`config.mk`:
```
export PLATFORM = ihp-sg13g2
export DESIGN_NAME = lut_logic_unit
export DESIGN_NICKNAME = d
export VERILOG_FILES = /design/src/rtl/lut_logic_pkg.sv /design/src/rtl/lut_cfg_loader.sv /design/src/rtl/lut_logic_unit.sv
export SDC_FILE = /design/constraint.sdc
export NUM_CORES = 1
export LEC_CHECK = 0
export BUFFER_PORTS_ARGS = -buffer_cell sg13g2_buf_2
export CAP_MARGIN = 15
export CORE_MARGIN = 20
export CORE_UTILIZATION = 58
export CTS_BUF_LIST = sg13g2_buf_16
export CTS_CLUSTER_DIAMETER = 60
export CTS_CLUSTER_SIZE = 5
export DETAILED_ROUTE_END_ITERATION = 12
export PLACE_DENSITY = 0.89
export SLEW_MARGIN = 20
export SYNTH_ARGS = -nofsm -noshare
export SYNTH_HDL_FRONTEND = slang
export SYNTH_SLANG_ARGS = --single-unit
```
`constraint.sdc`:
```
create_clock -name clk -period 1.3 [get_ports clk]
set_input_delay 0.195 -clock clk [delete_from_list [all_inputs] [get_ports clk]]
set_output_delay 0.195 -clock clk [all_outputs]
set_load 0.01 [all_outputs]
```
`src/rtl/lut_logic_pkg.sv`:
```
// ---------------------------------------------------------------------------
// lut_logic_pkg
// Shared definitions for the LUT-based logic unit: the controller state
// encoding, the truth-table width helper and the largest supported fan-in.
// ---------------------------------------------------------------------------
package lut_logic_pkg;

  // Largest number of function inputs the unit is intended to support.
  localparam int MAX_N_IN = 6;

  // Controller states: IDLE accepts evaluations and configuration beats,
  // SWEEP walks every input combination and blocks everything else.
  typedef enum logic {
    IDLE  = 1'b0,
    SWEEP = 1'b1
  } state_e;

  // Number of truth-table entries for an n-input function.
  function automatic int table_w(input int n);
    return 1 << n;
  endfunction

endpackage

```
`src/rtl/lut_cfg_loader.sv`:
```
// ---------------------------------------------------------------------------
// lut_cfg_loader
// Serial truth-table loader. Collects one table bit per accepted beat into a
// shadow register (index 0 first). The beat that fills the last index raises
// commit_o combinationally so the parent can capture the complete table on
// that same edge; cfg_done_o is the registered pulse of that commit.
//
// Ports:
//   clk         rising-edge clock
//   rst_n       asynchronous active-low reset
//   beat_i      one configuration bit accepted this cycle
//   bit_i       value of that configuration bit
//   table_o     shadow contents including the current beat's bit
//   commit_o    this beat completes the table (combinational)
//   cfg_done_o  one-cycle pulse after the commit edge
//   idle_o      no partial load in progress (count is zero)
// ---------------------------------------------------------------------------
module lut_cfg_loader
  import lut_logic_pkg::*;
#(
  parameter int N_IN = 3
) (
  input  logic                      clk,
  input  logic                      rst_n,
  input  logic                      beat_i,
  input  logic                      bit_i,
  output logic [table_w(N_IN)-1:0]  table_o,
  output logic                      commit_o,
  output logic                      cfg_done_o,
  output logic                      idle_o
);

  localparam int TW = table_w(N_IN);

  logic [TW-1:0]   shadow_q, shadow_d;
  logic [N_IN-1:0] cnt_q, cnt_d;
  logic            done_q;

  // Next-state for the shadow register and beat counter. The counter is
  // exactly N_IN bits wide, so incrementing past the last index wraps to
  // zero on its own, which is the post-commit value we want.
  always_comb begin
    shadow_d = shadow_q;
    cnt_d    = cnt_q;
    commit_o = 1'b0;
    if (beat_i) begin
      shadow_d[cnt_q] = bit_i;
      cnt_d           = cnt_q + N_IN'(1);
      commit_o        = (cnt_q == N_IN'(TW - 1));
    end
  end

  // The parent needs the table including the bit arriving on the commit
  // beat, so expose the next-state value rather than the register.
  assign table_o    = shadow_d;
  assign cfg_done_o = done_q;
  assign idle_o     = (cnt_q == '0);

  // Loader registers; a reset mid-load discards the partial table.
  always_ff @(posedge clk or negedge rst_n) begin
    if (!rst_n) begin
      shadow_q <= '0;
      cnt_q    <= '0;
      done_q   <= 1'b0;
    end else begin
      shadow_q <= shadow_d;
      cnt_q    <= cnt_d;
      done_q   <= commit_o;
    end
  end

endmodule

```
`src/rtl/lut_logic_unit.sv`:
```
// ---------------------------------------------------------------------------
// lut_logic_unit
// Registered N_IN-input boolean function held as a 2^N_IN-entry truth table.
// The table reloads serially through the cfg port, and a sweep engine can
// stream every (input, f) pair in ascending order while counting the ones.
//
// Ports:
//   clk, rst_n        clock / asynchronous active-low reset
//   in_valid, in_vec  evaluation request (accepted only when in_ready)
//   in_ready          high in IDLE
//   cfg_valid,cfg_bit serial table bit, index 0 first (accepted when cfg_ready)
//   cfg_ready         high in IDLE
//   cfg_done          one-cycle pulse when a new table commits
//   sweep_start       request an exhaustive sweep
//   sweep_busy        high while sweeping
//   sweep_done        pulse aligned with the last sweep output
//   sweep_ones        number of ones seen in the last completed sweep
//   out_valid,out_vec,f  registered result and the input that produced it
// ---------------------------------------------------------------------------
module lut_logic_unit
  import lut_logic_pkg::*;
#(
  parameter int                        N_IN          = 3,
  parameter logic [table_w(N_IN)-1:0]  DEFAULT_TABLE = 8'hE8
) (
  input  logic            clk,
  input  logic            rst_n,
  input  logic            in_valid,
  input  logic [N_IN-1:0] in_vec,
  output logic            in_ready,
  input  logic            cfg_valid,
  input  logic            cfg_bit,
  output logic            cfg_ready,
  output logic            cfg_done,
  input  logic            sweep_start,
  output logic            sweep_busy,
  output logic            sweep_done,
  output logic [N_IN:0]   sweep_ones,
  output logic            out_valid,
  output logic [N_IN-1:0] out_vec,
  output logic            f
);

  localparam int TW = table_w(N_IN);
  localparam int IW = N_IN + 1;

  state_e          state_q, state_d;
  logic [TW-1:0]   table_q, table_d;
  logic [IW-1:0]   idx_q, idx_d;
  logic [IW-1:0]   acc_q, acc_d;
  logic [IW-1:0]   ones_q, ones_d;
  logic            out_valid_q, out_valid_d;
  logic [N_IN-1:0] out_vec_q, out_vec_d;
  logic            f_q, f_d;
  logic            done_q, done_d;

  logic [TW-1:0]   new_table;
  logic            commit;
  logic            cfg_idle;
  logic            sweep_bit;
  logic            sweep_last;

  assign in_ready   = (state_q == IDLE);
  assign cfg_ready  = (state_q == IDLE);
  assign sweep_busy = (state_q == SWEEP);

  lut_cfg_loader #(
    .N_IN (N_IN)
  ) u_loader (
    .clk        (clk),
    .rst_n      (rst_n),
    .beat_i     (cfg_valid && cfg_ready),
    .bit_i      (cfg_bit),
    .table_o    (new_table),
    .commit_o   (commit),
    .cfg_done_o (cfg_done),
    .idle_o     (cfg_idle)
  );

  // The index carries one spare bit so the terminal compare against the
  // last entry never aliases with a wrapped value.
  assign sweep_bit  = table_q[idx_q[N_IN-1:0]];
  assign sweep_last = (idx_q == IW'(TW - 1));

  // Next-state and output logic. Evaluations read table_q, so an evaluation
  // accepted on the commit beat still sees the old table.
  always_comb begin
    state_d     = state_q;
    idx_d       = idx_q;
    acc_d       = acc_q;
    ones_d      = ones_q;
    out_valid_d = 1'b0;
    out_vec_d   = out_vec_q;
    f_d         = f_q;
    done_d      = 1'b0;
    table_d     = commit ? new_table : table_q;

    case (state_q)
      IDLE: begin
        if (in_valid) begin
          out_valid_d = 1'b1;
          out_vec_d   = in_vec;
          f_d         = table_q[in_vec];
        end
        // A half-loaded table must not be swept.
        if (sweep_start && cfg_idle) begin
          state_d = SWEEP;
          idx_d   = '0;
          acc_d   = '0;
        end
      end

      SWEEP: begin
        out_valid_d = 1'b1;
        out_vec_d   = idx_q[N_IN-1:0];
        f_d         = sweep_bit;
        acc_d       = acc_q + IW'(sweep_bit);
        idx_d       = idx_q + IW'(1);
        if (sweep_last) begin
          done_d  = 1'b1;
          ones_d  = acc_q + IW'(sweep_bit);
          state_d = IDLE;
        end
      end

      default: begin
        state_d = IDLE;
      end
    endcase
  end

  // State, table and output registers.
  always_ff @(posedge clk or negedge rst_n) begin
    if (!rst_n) begin
      state_q     <= IDLE;
      table_q     <= DEFAULT_TABLE;
      idx_q       <= '0;
      acc_q       <= '0;
      ones_q      <= '0;
      out_valid_q <= 1'b0;
      out_vec_q   <= '0;
      f_q         <= 1'b0;
      done_q      <= 1'b0;
    end else begin
      state_q     <= state_d;
      table_q     <= table_d;
      idx_q       <= idx_d;
      acc_q       <= acc_d;
      ones_q      <= ones_d;
      out_valid_q <= out_valid_d;
      out_vec_q   <= out_vec_d;
      f_q         <= f_d;
      done_q      <= done_d;
    end
  end

  assign out_valid  = out_valid_q;
  assign out_vec    = out_vec_q;
  assign f          = f_q;
  assign sweep_done = done_q;
  assign sweep_ones = ones_q;

endmodule

```
-- Word level (Yosys, flattened, before mapping)
Index checks and enable logic that the tools add are counted.
- reduce and logical (&&, ||, !) cells: 5
- $add $sub $neg: 3
- equal/unequal tests: 4
- mux-type cells: 23
- bitwise logic cells: 1
- $lt $le $gt $ge: 4
- operators by type and width (cell ; number):
    case mux 4 bit (2 select lines) ; 2
    < comparator 3 x 4 -> 1 bit (second input constant) ; 3
    two-way mux 1 bit ; 10
    bitwise mux 8 bit ; 1
    two-way mux 8 bit ; 1
    binary-select mux 1 bit (select 3 bit) ; 2
    case mux 1 bit (2 select lines) ; 3
    case mux 3 bit (2 select lines) ; 1
    adder 4 x 1 -> 4 bit ; 1
    adder 4 x 1 -> 4 bit (second input constant) ; 1
    == test 4 x 3 -> 1 bit (second input constant) ; 1
    two-way mux 4 bit ; 1
    adder 3 x 1 -> 3 bit (second input constant) ; 1
    demux 1 bit (select 3 bit) ; 1
    == test 3 bit (second input constant) ; 1
    >= comparator 3 x 1 -> 1 bit (second input constant) ; 1
    logical AND 1 bit ; 3
    logical NOT 3 bit ; 1
    two-way mux 3 bit ; 1
    != test 2 x 1 -> 1 bit (second input constant) ; 1
    != test 2 bit (second input constant) ; 1
    AND reduction 2 bit ; 1
    inverter 1 bit ; 1
- register bits after elaboration: 39
- output and inout port bits: 14

-- Depth between registers and ports, before layout
Gate-level depths: netlist of run 1.
- depth in word-level cells: 6
- gate-level depth with buffers: 9
- depth with buffers taken out: 6

-- Cells and area by module
A second synthesis of run 1 with hierarchy kept.
- cells, all modules: 178
- area, all modules: 3536.2 um^2
- modules (own cells, without submodules) (module ; cells an instance ; area each (um^2) ; instances ; seq. area each (um^2)):
    lut_logic_unit ; 141 ; 2638.0 ; 1 ; 1322.7
    lut_cfg_loader ; 37 ; 898.1 ; 1 ; 587.9

-- Worst setup path before layout of run 1
OpenSTA, ideal clock, no wires.
- path kind: reg-to-reg
- from: register state_q, in the netlist sweep_busy
- to: register table_q[4]
- path buffers: 4
- clock period less this slack: 1096 ps
- stages on the path, launching flop included: 9
- setup slack: 204 ps
- data required time: 1178 ps
- setup time: 122 ps
- data arrival time: 974 ps
- cells stage by stage: dfrbpq_1 buf_8 nor2b_2 and2_1 buf_8 and3_1 buf_8 buf_16 mux2_1
- word-level cells in the longest chain between the ends: 3
- ends and longest elaborated chain (element ; line ; RTL):
    start: declaration ; lut_logic_unit.sv:47 ; state_e state_q, state_d;
    start signal: assignment ; lut_logic_unit.sv:145 ; state_q <= state_d;
    inverter 1 bit ; - ;
    logical AND 1 bit ; lut_logic_unit.sv:72 ; .beat_i (cfg_valid && cfg_ready),
    two-way mux 1 bit ; lut_cfg_loader.sv:46 ; if (beat_i) begin
    via commit ; lut_logic_unit.sv:58 ; logic commit;
    end signal: assignment ; lut_logic_unit.sv:146 ; table_q <= table_d;
    end: declaration ; lut_logic_unit.sv:48 ; logic [TW-1:0] table_q, table_d;
The timed path passes the listed nets, and every way through them passes these cells.
A chain may end at the register's enable or synchronous reset.

-- Final worst setup path of run 1
- from: register idx_q[2]
- to: register acc_q[0]
- word-level cells in the longest chain between the ends: 4
- ends and longest elaborated chain (element ; line ; RTL):
    start: declaration ; lut_logic_unit.sv:49 ; logic [IW-1:0] idx_q, idx_d;
    start signal: assignment ; lut_logic_unit.sv:147 ; idx_q <= idx_d;
    binary-select mux 1 bit (select 3 bit) ; lut_logic_unit.sv:82 ; assign sweep_bit = table_q[idx_q[N_IN-1:0]];
    two-way mux 1 bit (not written as such) ; lut_logic_unit.sv:82 ;
    adder 4 x 1 -> 4 bit ; lut_logic_unit.sv:117 ; acc_d = acc_q + IW'(sweep_bit);
    case mux 4 bit (2 select lines) ; lut_logic_unit.sv:98 ; case (state_q)
    end signal: assignment ; lut_logic_unit.sv:138 ; acc_q <= '0;
    end signal: assignment ; lut_logic_unit.sv:148 ; acc_q <= acc_d;
    end: declaration ; lut_logic_unit.sv:50 ; logic [IW-1:0] acc_q, acc_d;
Every way passes these cells. The select of a mux whose other input is x is not followed.

==> results of run 1 <==
## sequential cells by signal (all words and copies together), names as in the netlist, 3 cells and up
register / count
table_q: 8
u_loader.shadow_q: 7
acc_q: 4
idx_q: 4
sweep_ones: 4
out_vec: 3
u_loader.cnt_q: 3
## layer usage
layer / global-route usage [%] / vias to the layer above / wire, um
Metal3: 8.93 / 45 / 2470
Metal1: - / 735 / -
Metal5: 0 / - / 0
Metal4: 0 / 0 / 194
Metal2: 16.5 / 674 / 3090
## through the flow
step           worst slack (ns)  power [mW]  util [%]  instances  hold slack (ns)
2_1_floorplan             0.204        3.51         -        180            0.247
3_3_place_gp              0.163        3.71      65.3        209            0.262
3_5_place_dp             0.0897        3.80      65.3        209            0.265
4_1_cts                  0.0774        5.22      72.8        220            0.252
5_1_grt                  0.0540        5.44      72.9        220            0.264
6_report                  0.113        5.21      72.9        220            0.254
## final cells by class
class	instances	area [sq um]	share of cell area [%]
Sequential cell	38	1860	45.7
Multi-Input combinational cell	115	1360	33.5
Clock buffer	9	408	10.0
Timing Repair Buffer	41	343	8.42
Inverter	15	83.5	2.05
Clock inverter	2	10.9	0.267
## cell families after synthesis
kind of cell,Yosys count,share of synthesized area [%]
buffers and inverters,27,8.92
muxes,19,12.0
xor gates and xnor gates,7,2.87
and+or+nand+nor,61,15.7
DFF,38,52.6
AOI/OAI and AO/OA,28,7.84
## cells in the final DEF (no fill, tap or decap), types with 4 or more instances in the layout
cell type,instances
nor2_1,4
and2_1,5
nand3_1,10
o21ai_1,13
nor2b_1,6
or4_1,4
xnor2_1,6
a21o_1,5
nand2_1,18
a21oi_1,7
buf_1,16
buf_16,9
mux2_1,15
dfrbpq_1,38
mux4_1,4
nand4_1,4
buf_2,25
inv_1,16
## power by group through the flow
stage	Combinational, mW	Clock [mW]	Sequential (mW)
floorplan	1.03	0	2.48
global placement	1.19	0	2.52
detailed placement	1.25	0	2.54
CTS	1.29	1.39	2.54
global route	1.43	1.44	2.57
finish	1.29	1.38	2.54
## path summary, 6_finish.rpt
kind	to	slack (ns)
worst max register to register	acc_q[0]$_DFFE_PN0P_	0.11
worst max-delay path	acc_q[0]$_DFFE_PN0P_	0.11
min in group asynchronous	u_loader.shadow_q[1]$_DFF_PN0_	0.27
max in group asynchronous	acc_q[2]$_DFFE_PN0P_	0.67
worst min register to register	table_q[3]$_DFFE_PN1P_	0.28
worst min-delay path	table_q[7]$_DFFE_PN1P_	0.25
## cells in the mapped netlist (3+ instances only)
library cell  count  area, sq um
a22oi_1           3         32.5
a21o_1            5         63.5
or4_1             4         58.1
nor2_1            5         36.3
dfrbpq_1         38         1860
nand2_1          18          131
a21oi_1           7         63.5
inv_1            14         76.2
buf_1             3         21.8
mux4_1            4          152
mux2_1           15          272
o21ai_1          13          118
nand3_1          10         90.7
nand4_1           4         43.5
xnor2_1           6         87.1
nor2b_1           6         54.4
nor3_1            3         27.2
buf_8             6          142
and2_1            5         45.4
==> flow_results.org, run 1 <==
** Critical path
- In this run the number of cells on the critical path is 6.
- In this run the worst path has a maximum fanout of 8.
- Critical Path AT :: 1.21 ns
- The startpoint identified for the worst register-to-register timing path is idx_q[2]$_DFFE_PN0P_.
- In this run the worst setup path begins at idx_q[2]$_DFFE_PN0P_.
- Together, buffers and inverters on the worst path number 1.
- Endpoint type of the worst setup path :: register
- Category of the critical setup timing path :: reg2reg
- Critical path launch point type :: register
- The slowest stage of the critical path belongs to the cell mux4_1.
- Grouping stages by cell kind, the critical path spends the most delay in multiplexers.
- For this run, the slowest stage of the critical path takes 0.27 ns.
- Worst path required time :: 1.32 ns
- Counting cells, the worst reg-to-reg path comes to 6.
- Traced cell by cell, the critical path runs through buf_2 -> nor2b_1 -> a21o_1 -> mux4_1 -> xnor2_1 -> o21ai_1.

** Clock tree
- Clock slew at reported path FFs :: 0.02 ns
- After clock tree synthesis, the repair step resized 0 gates.
- Total of hold buffers inserted after clock tree synthesis :: 0
- The clock reaches the later pin of the worst-skew pair after 0.16 ns.
- Post-CTS timing repair inserted 0 buffers for setup.
- TritonCTS built the clock tree.
- Number of clock sinks :: 38
- Number of levels in the clock H-tree :: 3
- The root buffer cell chosen for the clock tree is buf_16.
- TritonCTS buffer count :: 9
- Clock tree buffer depth :: 2

** Power and ir drop
- In this run the power spent charging and discharging nets is 1.30 mW.
- Relative contribution of combinational cells to total power :: 24.8%
- Share of power burned in the clock network :: 26.4%
- Peak ir drop on the vdd network :: 6.24 mV
- Internal power summed over all cells :: 3.91 mW
- Net switching is 25.0% of the power.
- Cell Pwr Density :: 1280 mW/mm^2
- Registers are responsible for 48.7% of the overall power.
- Summed over all cells, the static leakage comes to 127 nW.

** Synthesis
- Cell count after synthesis :: 180
- Count of different cell masters after synthesis :: 30
- Mean post-synth cell area :: 19.7 sq um
- The most used flip-flop cell after synthesis is dfrbpq_1.
- After synthesis the cells add up to 0.00354 sq mm.
- Sequential cells were found to cover 52.6% of the synthesized design area.
- The number of nets in the synthesized netlist is 189.
- Counting flops and latches in the post-synthesis netlist gives 38.
- For this run, the number of Yosys warnings is 1.

** Global routing
- Initial antenna violation count :: 0
- Pin count of the biggest net entering global routing :: 9
- Global routing finished with a remaining overflow of 0.
- Vias in the first global route :: 1458
- Across every metal layer, demand over resource in global routing totals 6.10%.
- The first global-routing pass estimated 9400 um of wire.

** Finish
- Non-Filler Cell Area, Final :: 0.00407 sq mm
- 0 antenna diodes ended up in the layout.
- The final layout contains 229 nets.
- From synthesis to final layout, the design area changed by 15.1%.
- The filler cells instantiated in the layout total 238.
- Fraction of final layout cells sized beyond drive strength 1 :: 16.8%

** Run status
- The flow ran to the end, and the final reports show no timing, DRC or antenna violations.

** Die
- Effective utilization at floorplan :: 63.4%
- The flow inserted 0 tap cells.
- Overall die height :: 118 um
- X dimension of the die :: 118 um
- In this run the core area contains 19 standard-cell rows.
- For this design the top-level I/O count stands at 23.
- The core region is 0.00558 sq mm.
- Area enclosed by the die boundary :: 0.0139 sq mm

** Drt
- Total wire length :: 5760 um
- Remaining DRCs :: 0
- Dividing the detail-routed wire length by the instance count gives 26.2 um.
- The detailed router finished its first iteration with 98 violations.
- After detailed routing, the number of vias per cell comes to 6.61.
- Number of detailed-routing iterations run before antenna repair :: 4
- The final route contains 1454 vias.
- DRT antenna net count :: 0

** STA
- Setup violations, final :: 0
- Hold Violations, Final :: 0
- Derived from the worst setup path, the maximum achievable clock frequency is 0.842 GHz.
- Portion of the clock cycle consumed by the worst path in the final layout :: 91.3%
- Between clock sinks in the finished design, the worst skew comes to 0.00241 ns.
- Final critical path time including I/O delays and setup :: 1.19 ns
- In the final timing run, aggregate negative setup slack is 0 ns.
- The max-fanout violation count was 0.
- Setup repair after global routing missed its margin :: no
- Pins Over Slew Limit :: 0
- Worst-margin pin slew :: 0.210 ns
- Worst rel slew slack :: 91.6%

** Min path
- The worst hold path begins at cfg_bit.
- Hold Crit Depth :: 2
- Type of the worst min-delay path :: in2reg

** Flow run
- Reported max-cap violation count :: 0

** Place
- After detailed placement, the total cell area comes to 0.00365 sq mm.
- The count of buffers added on input and output ports is 22.
- Routability-driven placement finished with a final weighted congestion of 0.520.
- Detailed placer's ending HPWL :: 4210 um
(Power assumes the default switching activity.)
==> inputs of run 2 (changes only) <==
--- a/config.mk
+++ b/config.mk
@@ -5,15 +5,16 @@
 export SDC_FILE = /design/constraint.sdc
 export NUM_CORES = 1
 export LEC_CHECK = 0
+export ABC_AREA = 1
 export BUFFER_PORTS_ARGS = -buffer_cell sg13g2_buf_2
 export CAP_MARGIN = 15
 export CORE_MARGIN = 20
-export CORE_UTILIZATION = 58
+export CORE_UTILIZATION = 55
 export CTS_BUF_LIST = sg13g2_buf_16
 export CTS_CLUSTER_DIAMETER = 60
 export CTS_CLUSTER_SIZE = 5
 export DETAILED_ROUTE_END_ITERATION = 12
-export PLACE_DENSITY = 0.89
+export PLACE_DENSITY = 0.87
 export SLEW_MARGIN = 20
 export SYNTH_ARGS = -nofsm -noshare
 export SYNTH_HDL_FRONTEND = slang
==> run 2 against run 1 <==
Total power is 3.7% lower. Hold slack worse by 0.0084 ns. Area after synthesis is 7.9% lower. Wire length is 9.3% lower. Critical path type unchanged. Largest power group unchanged. Highest routed layer unchanged.
==> flow_results.org, run 2 <==
** STA
- Hold Violations, Final :: 0
- Smallest hold slack :: 0.246 ns
- Pins over their fanout limit :: 0
- Summed negative setup slack over all endpoints :: 0 ns
- The count of pins over their slew limit came to 0.
- The worst path in the final design needs a cycle of 1.15 ns, including I/O delays and setup.
- Setup violations remaining at the end of the flow were counted as 0.
- Final Skew :: 0.00337 ns
- At the pin with the least slew margin, the transition time is 0.231 ns.
- Worst rel slew slack :: 90.8%
- Max frequency :: 0.873 GHz
- Setup repair after global routing left no endpoint under its margin.
- Portion of the clock cycle consumed by the worst path in the final layout :: 88.2%

** Clock tree
- TritonCTS built the clock tree.
- Counting the buffers created by CTS gives 9.
- Number of clock sinks :: 38
- After clock tree synthesis, the clock-pin slew on the worst setup and hold paths is 0.02 ns.
- Clock tree buffer depth :: 2
- Number of levels in the clock H-tree :: 3
- Once the clock tree was built, the setup fixing pass inserted 0 buffers.
- Hold repair after CTS inserted 0 buffers.
- The later pin in the worst-skew pair is clocked with a latency of 0.16 ns.
- Clk root buf :: buf_16

** Die
- In this run the vertical extent of the chip is 117 um.
- The flow inserted 0 tap cells.
- Number of rows in the core area :: 19
- Once the floorplan was initialized, standard cells occupied 59.4% of the core.
- Area enclosed by the die boundary :: 0.0137 sq mm
- After floorplanning, the core was sized to cover 0.00548 sq mm.
- X dimension of the die :: 117 um
- Top Ports :: 23

** Drt
- Remaining DRCs :: 0
- DRC marker count from the first detailed-route iteration :: 65
- DRT antenna net count :: 0
- Total wire length :: 5220 um
- After detailed routing, the number of vias per cell comes to 5.97.
- The first detailed-routing pass took 4 iterations.
- Detailed routing placed a total of 2280 um of wire on Metal3.
- The final route contains 1422 vias.
- Average wire length per cell after detail routing :: 21.9 um
- Length of routed Metal4 wiring :: 140 um
- For this block, wires on Metal2 add up to 2810 um.

** Synthesis
- Net count of the mapped netlist :: 207
- Synthesis inferred 38 register bits.
- The netlist uses 23 different library cells.
- The synthesized design devotes to its leading area cell type 57.2% of total area.
- After synthesis the cells add up to 0.00326 sq mm.
- For this run, the number of Yosys warnings is 1.
- Top FF cell, synth :: dfrbpq_1
- Post-synthesis cell type with the largest combined area :: dfrbpq_1
- Cell count after synthesis :: 198
- Top cells by count, synth :: nand2_1, dfrbpq_1, inv_1
- nand2_1 is the most common cell in the netlist.
- Leading cell types by total area after synthesis :: dfrbpq_1, nand2_1, nand3_1
- Of the synthesized area, sequential elements account for 57.2%.
- Mean post-synth cell area :: 16.4 sq um

** Finish
- The finished cells cover 0.00390 sq mm.
- Layout overhead on the synthesized area :: 19.6%
- The library cell used most frequently in the layout, excluding fill and tap cells, is nand2_1.
- Number of nets in the layout :: 247
- More flip-flops sit in one register than any other, and that register is table_q.
- In the layout the commonest cells are nand2_1, dfrbpq_1, buf_2.
- After filler insertion, the fill cell instance count of the layout stands at 229.
- Flip-flop count of the largest register, all copies and words added :: 8
- The post-route netlist has 19.7% of its cells at a drive strength greater than 1.
- Antenna fix cells :: 0
- Registers with the most flip-flops :: table_q (8), u_loader.shadow_q (7)
- Final core utilization :: 71.1%

** Power and ir drop
- Sequential group share of total power :: 50.2%
- For this design the static power due to leakage is 133 nW.
- The clock network accounts for 27.3% of the total power.
- Cell internal power was estimated by the tool at 3.75 mW.
- Net switching power figure :: 1.26 mW
- Relative contribution of combinational cells to total power :: 22.5%
- In this run the power density over the cells is 1290 mW/mm^2.
- The worst-case IR drop observed on VDD is 4.41 mV.
- Of the total power, the share spent switching nets is 25.2%.

** Critical path
- Among the stages of the critical path, the cell type that occurs most often is nand2_1.
- Critical path launch point type :: register
- Category of the critical setup timing path :: reg2reg
- Measured in cells, the most critical reg-to-reg path has a length of 10.
- Series of cell instances along the critical path :: inv_1 -> a21oi_1 -> nand2_1 -> nand3_1 -> nand3_1 -> nor2b_2 -> nand3_1 -> nand2_1 -> nand2_1 -> nand2_1
- CP max-delay cell :: dfrbpq_1
- STA puts the critical path data required time at 1.34 ns.
- Largest fanout on the critical path :: 7
- Endpoint type of the worst setup path :: register
- The largest single stage delay on the critical path is 0.24 ns.
- Critical Path AT :: 1.19 ns

** Global routing
- Entering global routing, the biggest net connects 9 pins.
- Across every metal layer, demand over resource in global routing totals 5.64%.
- The first global-routing pass estimated 8650 um of wire.
- The via count of the first global-routing pass was 1431.
- The initial antenna violation count came to 0.
- Residual overflow from global routing :: 0

** Flow run
- Reported max-cap violation count :: 0

** Place
- Routability-driven placement finished with a final weighted congestion of 0.474.
- # port buffers :: 22
- Detailed placer's ending HPWL :: 3970 um
- Placed Area :: 0.00347 sq mm

** Min path
- Counting instances, the worst hold path has a depth of 3.
- Type of the worst min-delay path :: in2reg

** Run status
- Run status :: finished, final reports clean
==> run 2: final cells by class <==
class / count / area (sq um) / share of cell area [%]
Inverter: 24 / 151 / 3.87
Multi-Input combinational cell: 132 / 1170 / 29.9
Timing Repair Buffer: 33 / 298 / 7.64
Clock inverter: 2 / 10.9 / 0.279
Clock buffer: 9 / 408 / 10.5
Sequential cell: 38 / 1860 / 47.8
==> run 2: routing by layer <==
| layer | global-route usage, % | vias to the layer above | share of wire (%) |
|---|---|---|---|
| Metal1 | - | 753 | - |
| Metal4 | 0 | 0 | 2.7 |
| Metal3 | 8.20 | 23 | 44 |
| Metal2 | 15.3 | 646 | 54 |
| Metal5 | 0 | - | 0 |
==> run 2: final timing paths <==
kind                                           startpoint                       endpoint  slack (ns)
setup / recovery                     idx_q[0]$_DFFE_PN0P_           acc_q[3]$_DFFE_PN0P_        0.15
hold / removal                                  cfg_valid  u_loader.cnt_q[0]$_DFFE_PN0P_        0.25
setup reg to reg                     idx_q[0]$_DFFE_PN0P_           acc_q[3]$_DFFE_PN0P_        0.15
hold reg to reg            u_loader.shadow_q[3]$_DFF_PN0_         table_q[3]$_DFFE_PN1P_        0.27
max in group asynchronous                           rst_n  u_loader.cnt_q[1]$_DFFE_PN0P_        0.61
min in group asynchronous                           rst_n      sweep_ones[0]$_DFFE_PN0P_        0.28
==> run 2: critical path, delay by kind of cell, from the launching register on <==
kind | cells | cell delay [ns]
compound gates | 1 | 0.09
buf+inv | 1 | 0.08
flops | 1 | 0.24
simple gates | 8 | 0.63
==> run 2: kinds of logic (layout without fill, tap and decap cells) <==
family | Yosys count | in the layout | share of synthesized area, %
flops | 38 | 38 | 57.2
buf+inv | 28 | 68 | 7.13
mux | 1 | 1 | 0.557
compound gates | 37 | 37 | 10.4
xor+xnor | 6 | 6 | 2.67
simple gates | 88 | 88 | 22.1
==> run 2: repair_timing <==
| action | 4_1_cts | 5_1_grt |
|---|---|---|
| gates resized for setup | 0 | 2 |
| endpoints found under the hold margin | 0 | 0 |
| setup endpoints to repair | 0 | 4 |
==> run 2: metrics by stage <==
step           std cells  power, mW  setup slack (ns)
2_1_floorplan        198       3.31             0.239
3_3_place_gp         227       3.60             0.144
3_5_place_dp         227       3.64            0.0843
4_1_cts              238       5.03            0.0729
5_1_grt              238       5.26            0.0172
6_report             238       5.01             0.154
==> run 2: power groups by stage <==
stage	Sequential [mW]	Clock, mW	Combinational [mW]
final	2.52	1.37	1.13
after global routing	2.56	1.42	1.28
after CTS	2.52	1.39	1.13
after detailed placement	2.53	0	1.11
after global placement	2.51	0	1.09
after floorplan	2.49	0	0.813
==> inputs of run 3 (changes only) <==
--- a/config.mk
+++ b/config.mk
@@ -5,7 +5,7 @@
 export SDC_FILE = /design/constraint.sdc
 export NUM_CORES = 1
 export LEC_CHECK = 0
-export ABC_AREA = 1
+export ABC_AREA = 0
 export BUFFER_PORTS_ARGS = -buffer_cell sg13g2_buf_2
 export CAP_MARGIN = 15
 export CORE_MARGIN = 20
@@ -14,7 +14,7 @@
 export CTS_CLUSTER_DIAMETER = 60
 export CTS_CLUSTER_SIZE = 5
 export DETAILED_ROUTE_END_ITERATION = 12
-export PLACE_DENSITY = 0.87
+export PLACE_DENSITY = 0.86
 export SLEW_MARGIN = 20
 export SYNTH_ARGS = -nofsm -noshare
 export SYNTH_HDL_FRONTEND = slang
==> run 3 against run 2 <==
Fmax is 7.7% lower. Non-clock buffer count is 9 higher. Clock power hardly changed. Critical path type unchanged. Wire length is 7.9% higher. Flip-flop and latch count stayed put. Total power is 3.2% higher. Global-route usage is 0.12 points higher.
==> flow_results.org, run 3 (synthesized netlist as in run 1, its figures left out) <==
** Drt
- Average via count per standard cell :: 6.22
- Top routing layer in use :: Metal4
- Length of routed Metal4 wiring :: 182 um
- Routed vias :: 1374
- After detailed routing, the number of remaining DRC violations is 0.
- Wl on Metal2 :: 2940 um
- Wires add up to 5640 um.
- After the first detailed-routing iteration, the DRC count stood at 72.
- In this run the remaining antenna-violating nets after routing total 0.
- Number of detailed-routing iterations run before antenna repair :: 4
- After detailed routing, the Metal3 layer carries 2520 um of wire.
- Average wire length per cell after detail routing :: 25.5 um

** Global routing
- Global routing used 5.76% of the available tracks across all layers.
- Vias in the first global route :: 1456
- Wire length of the first global-routing pass :: 9060 um
- Entering global routing, the biggest net connects 9 pins.
- Summed over all layers, the global routing overflow is 0.
- Initial antenna violation count :: 0

** Finish
- In the final design database the tool counted 230 nets.
- 0 antenna diodes ended up in the layout.
- The register with the most flip-flops in the final layout is table_q.
- Top library cells by usage in the layout, fill and taps aside :: dfrbpq_1, buf_2, buf_1
- Registers with the most flip-flops :: table_q (8), u_loader.shadow_q (7)
- Fin cells :: 221
- Non-Filler Cell Area, Final :: 0.00407 sq mm
- Most common library cell in the layout ignoring fill and taps :: dfrbpq_1
- After filler insertion, the fill cell instance count of the layout stands at 264.
- Fraction of final layout cells sized beyond drive strength 1 :: 15.4%
- The area growth from synthesis to layout is 15.1%.
- The register with the most flip-flops in the layout has 8 of them.

** Place
- The number of placed instances, taps included, is 210.
- The count of buffers added on input and output ports is 22.
- Placed Area :: 0.00365 sq mm
- Detailed placement ended at an HPWL of 4180 um.
- RePlAce Congestion :: 0.484

** Power and ir drop
- In this run the static leakage power is 155 nW.
- Switching fraction of total power :: 24.5%
- Share of power burned in the clock network :: 26.8%
- Peak ir drop on the vdd network :: 9.10 mV
- Overall power :: 5.17 mW
- Combinational logic is responsible for 24.2% of the overall power.
- Per report_power, the sequential group accounts for 49.0% of the total.
- Internal power summed over all cells :: 3.90 mW
- Cell Pwr Density :: 1270 mW/mm^2
- Net switching power figure :: 1.27 mW

** Die
- Top Ports :: 23
- X dimension of the die :: 120 um
- The floorplan step defined a die boundary enclosing 0.0144 sq mm.
- Number of rows in the core area :: 20
- The die is 120 um tall.
- Effective utilization at floorplan :: 58.7%
- Number of tap instances :: 0
- After floorplanning, the core was sized to cover 0.00602 sq mm.

** STA
- The number of endpoints with negative hold slack in the final report is 0.
- Setup violations remaining at the end of the flow were counted as 0.
- At the pin with the least slew margin, the transition time is 0.208 ns.
- Final critical path time including I/O delays and setup :: 1.24 ns
- For the final routed database, the setup TNS stands at 0 ns.
- Headroom to the max-slew limit came out at 91.7%.
- Max frequency :: 0.805 GHz
- In the finished design, the share of the clock period the worst path needs comes to 95.5%.
- Final Skew :: 0.00110 ns
- Smallest hold slack :: 0.247 ns
- The max-fanout violation count came to 0.
- Setup repair after global routing left no endpoint under its margin.
- The count of pins over their slew limit is 0.

** Clock tree
- Clock slew at reported path FFs :: 0.02 ns
- The tree is rooted in a buf_16.
- TritonCTS buffer count :: 9
- Post-CTS Setup Repair Bufs :: 0
- The H-tree was split into 3 levels.
- Gates resized during post-CTS repair numbered 0.
- Clock tree buffer depth :: 2
- In this run, post-CTS hold repair placed 0 buffers.
- TritonCTS clock tree :: built
- Clock latency at the later pin of the worst-skew pair :: 0.16 ns
- CTS saw 38 sinks.

** Min path
- Type of the worst min-delay path :: in2reg

** Critical path
- Category of the critical setup timing path :: reg2reg
- Critical Path AT :: 1.28 ns
- STA classifies the critical path startpoint as a register.
- Of all nets on the critical path, the largest fanout is 8.
- Endpoint type of the worst setup path :: register
- At the worst endpoint, the required time is 1.34 ns.

** Flow run
- Reported max-cap violation count :: 0

** Run status
- Run status :: finished, final reports clean
==> run 3: cell count changes in the layout (fill, tap and decap cells not counted), moves of 5 or more <==
cell	previous run	this run
a21o_1	0	5
inv_1	21	16
o21ai_1	19	13
nand2_1	41	18
buf_1	9	19
and2_1	0	5
mux2_1	1	15
nor2b_1	0	6
nor2_1	15	5
nand3_1	19	10
a21oi_1	17	7
==> run 3: worst paths after layout <==
kind	startpoint	to	slack, ns	cells past startpoint
worst max-delay path	idx_q[2]$_DFFE_PN0P_	sweep_ones[2]$_DFFE_PN0P_	0.06	5
worst min-delay path	cfg_bit	table_q[7]$_DFFE_PN1P_	0.25	2
worst max register to register	idx_q[2]$_DFFE_PN0P_	sweep_ones[2]$_DFFE_PN0P_	0.06	5
worst min register to register	u_loader.shadow_q[3]$_DFF_PN0_	table_q[3]$_DFFE_PN1P_	0.27	1
max in group asynchronous	rst_n	out_vec[2]$_DFFE_PN0P_	0.76	2
min in group asynchronous	rst_n	sweep_ones[3]$_DFFE_PN0P_	0.27	1
==> run 3: metal layers <==
metal   GRT usage, %  up-vias
Metal1             -      731
Metal4         0.401        0
Metal5             0        -
Metal3          8.77       31
Metal2          14.7      612
==> run 3: power groups by stage <==
stage | registers [mW] | clock network (mW) | logic, mW
floorplan | 2.48 | 0 | 1.03
global placement | 2.53 | 0 | 1.19
CTS | 2.54 | 1.40 | 1.26
global route | 2.58 | 1.45 | 1.39
finish | 2.54 | 1.38 | 1.25
detailed placement | 2.54 | 0 | 1.24
==> run 3: through the flow <==
stage	setup WS (ns)	util, %
detailed placement	0.0937	60.6
global route	0.000751	67.6
finish	0.0585	67.6
CTS	0.0808	67.6
global placement	0.168	60.6
floorplan	0.204	-
==> run 3: worst max-delay path, stage by stage, from the launching register on <==
cell      delay, ns
dfrbpq_1       0.27
buf_1          0.19
a21oi_1        0.09
mux4_1         0.29
or4_1          0.22
nand3_1        0.05
==> run 3: cell type report <==
type | count | area (sq um) | area share [%]
clock buffer | 9 | 408 | 10.0
clock inverter | 2 | 10.9 | 0.267
inverter | 15 | 83.5 | 2.05
multi-input combinational | 115 | 1360 | 33.4
sequential | 38 | 1860 | 45.7
timing repair buffer | 42 | 347 | 8.51
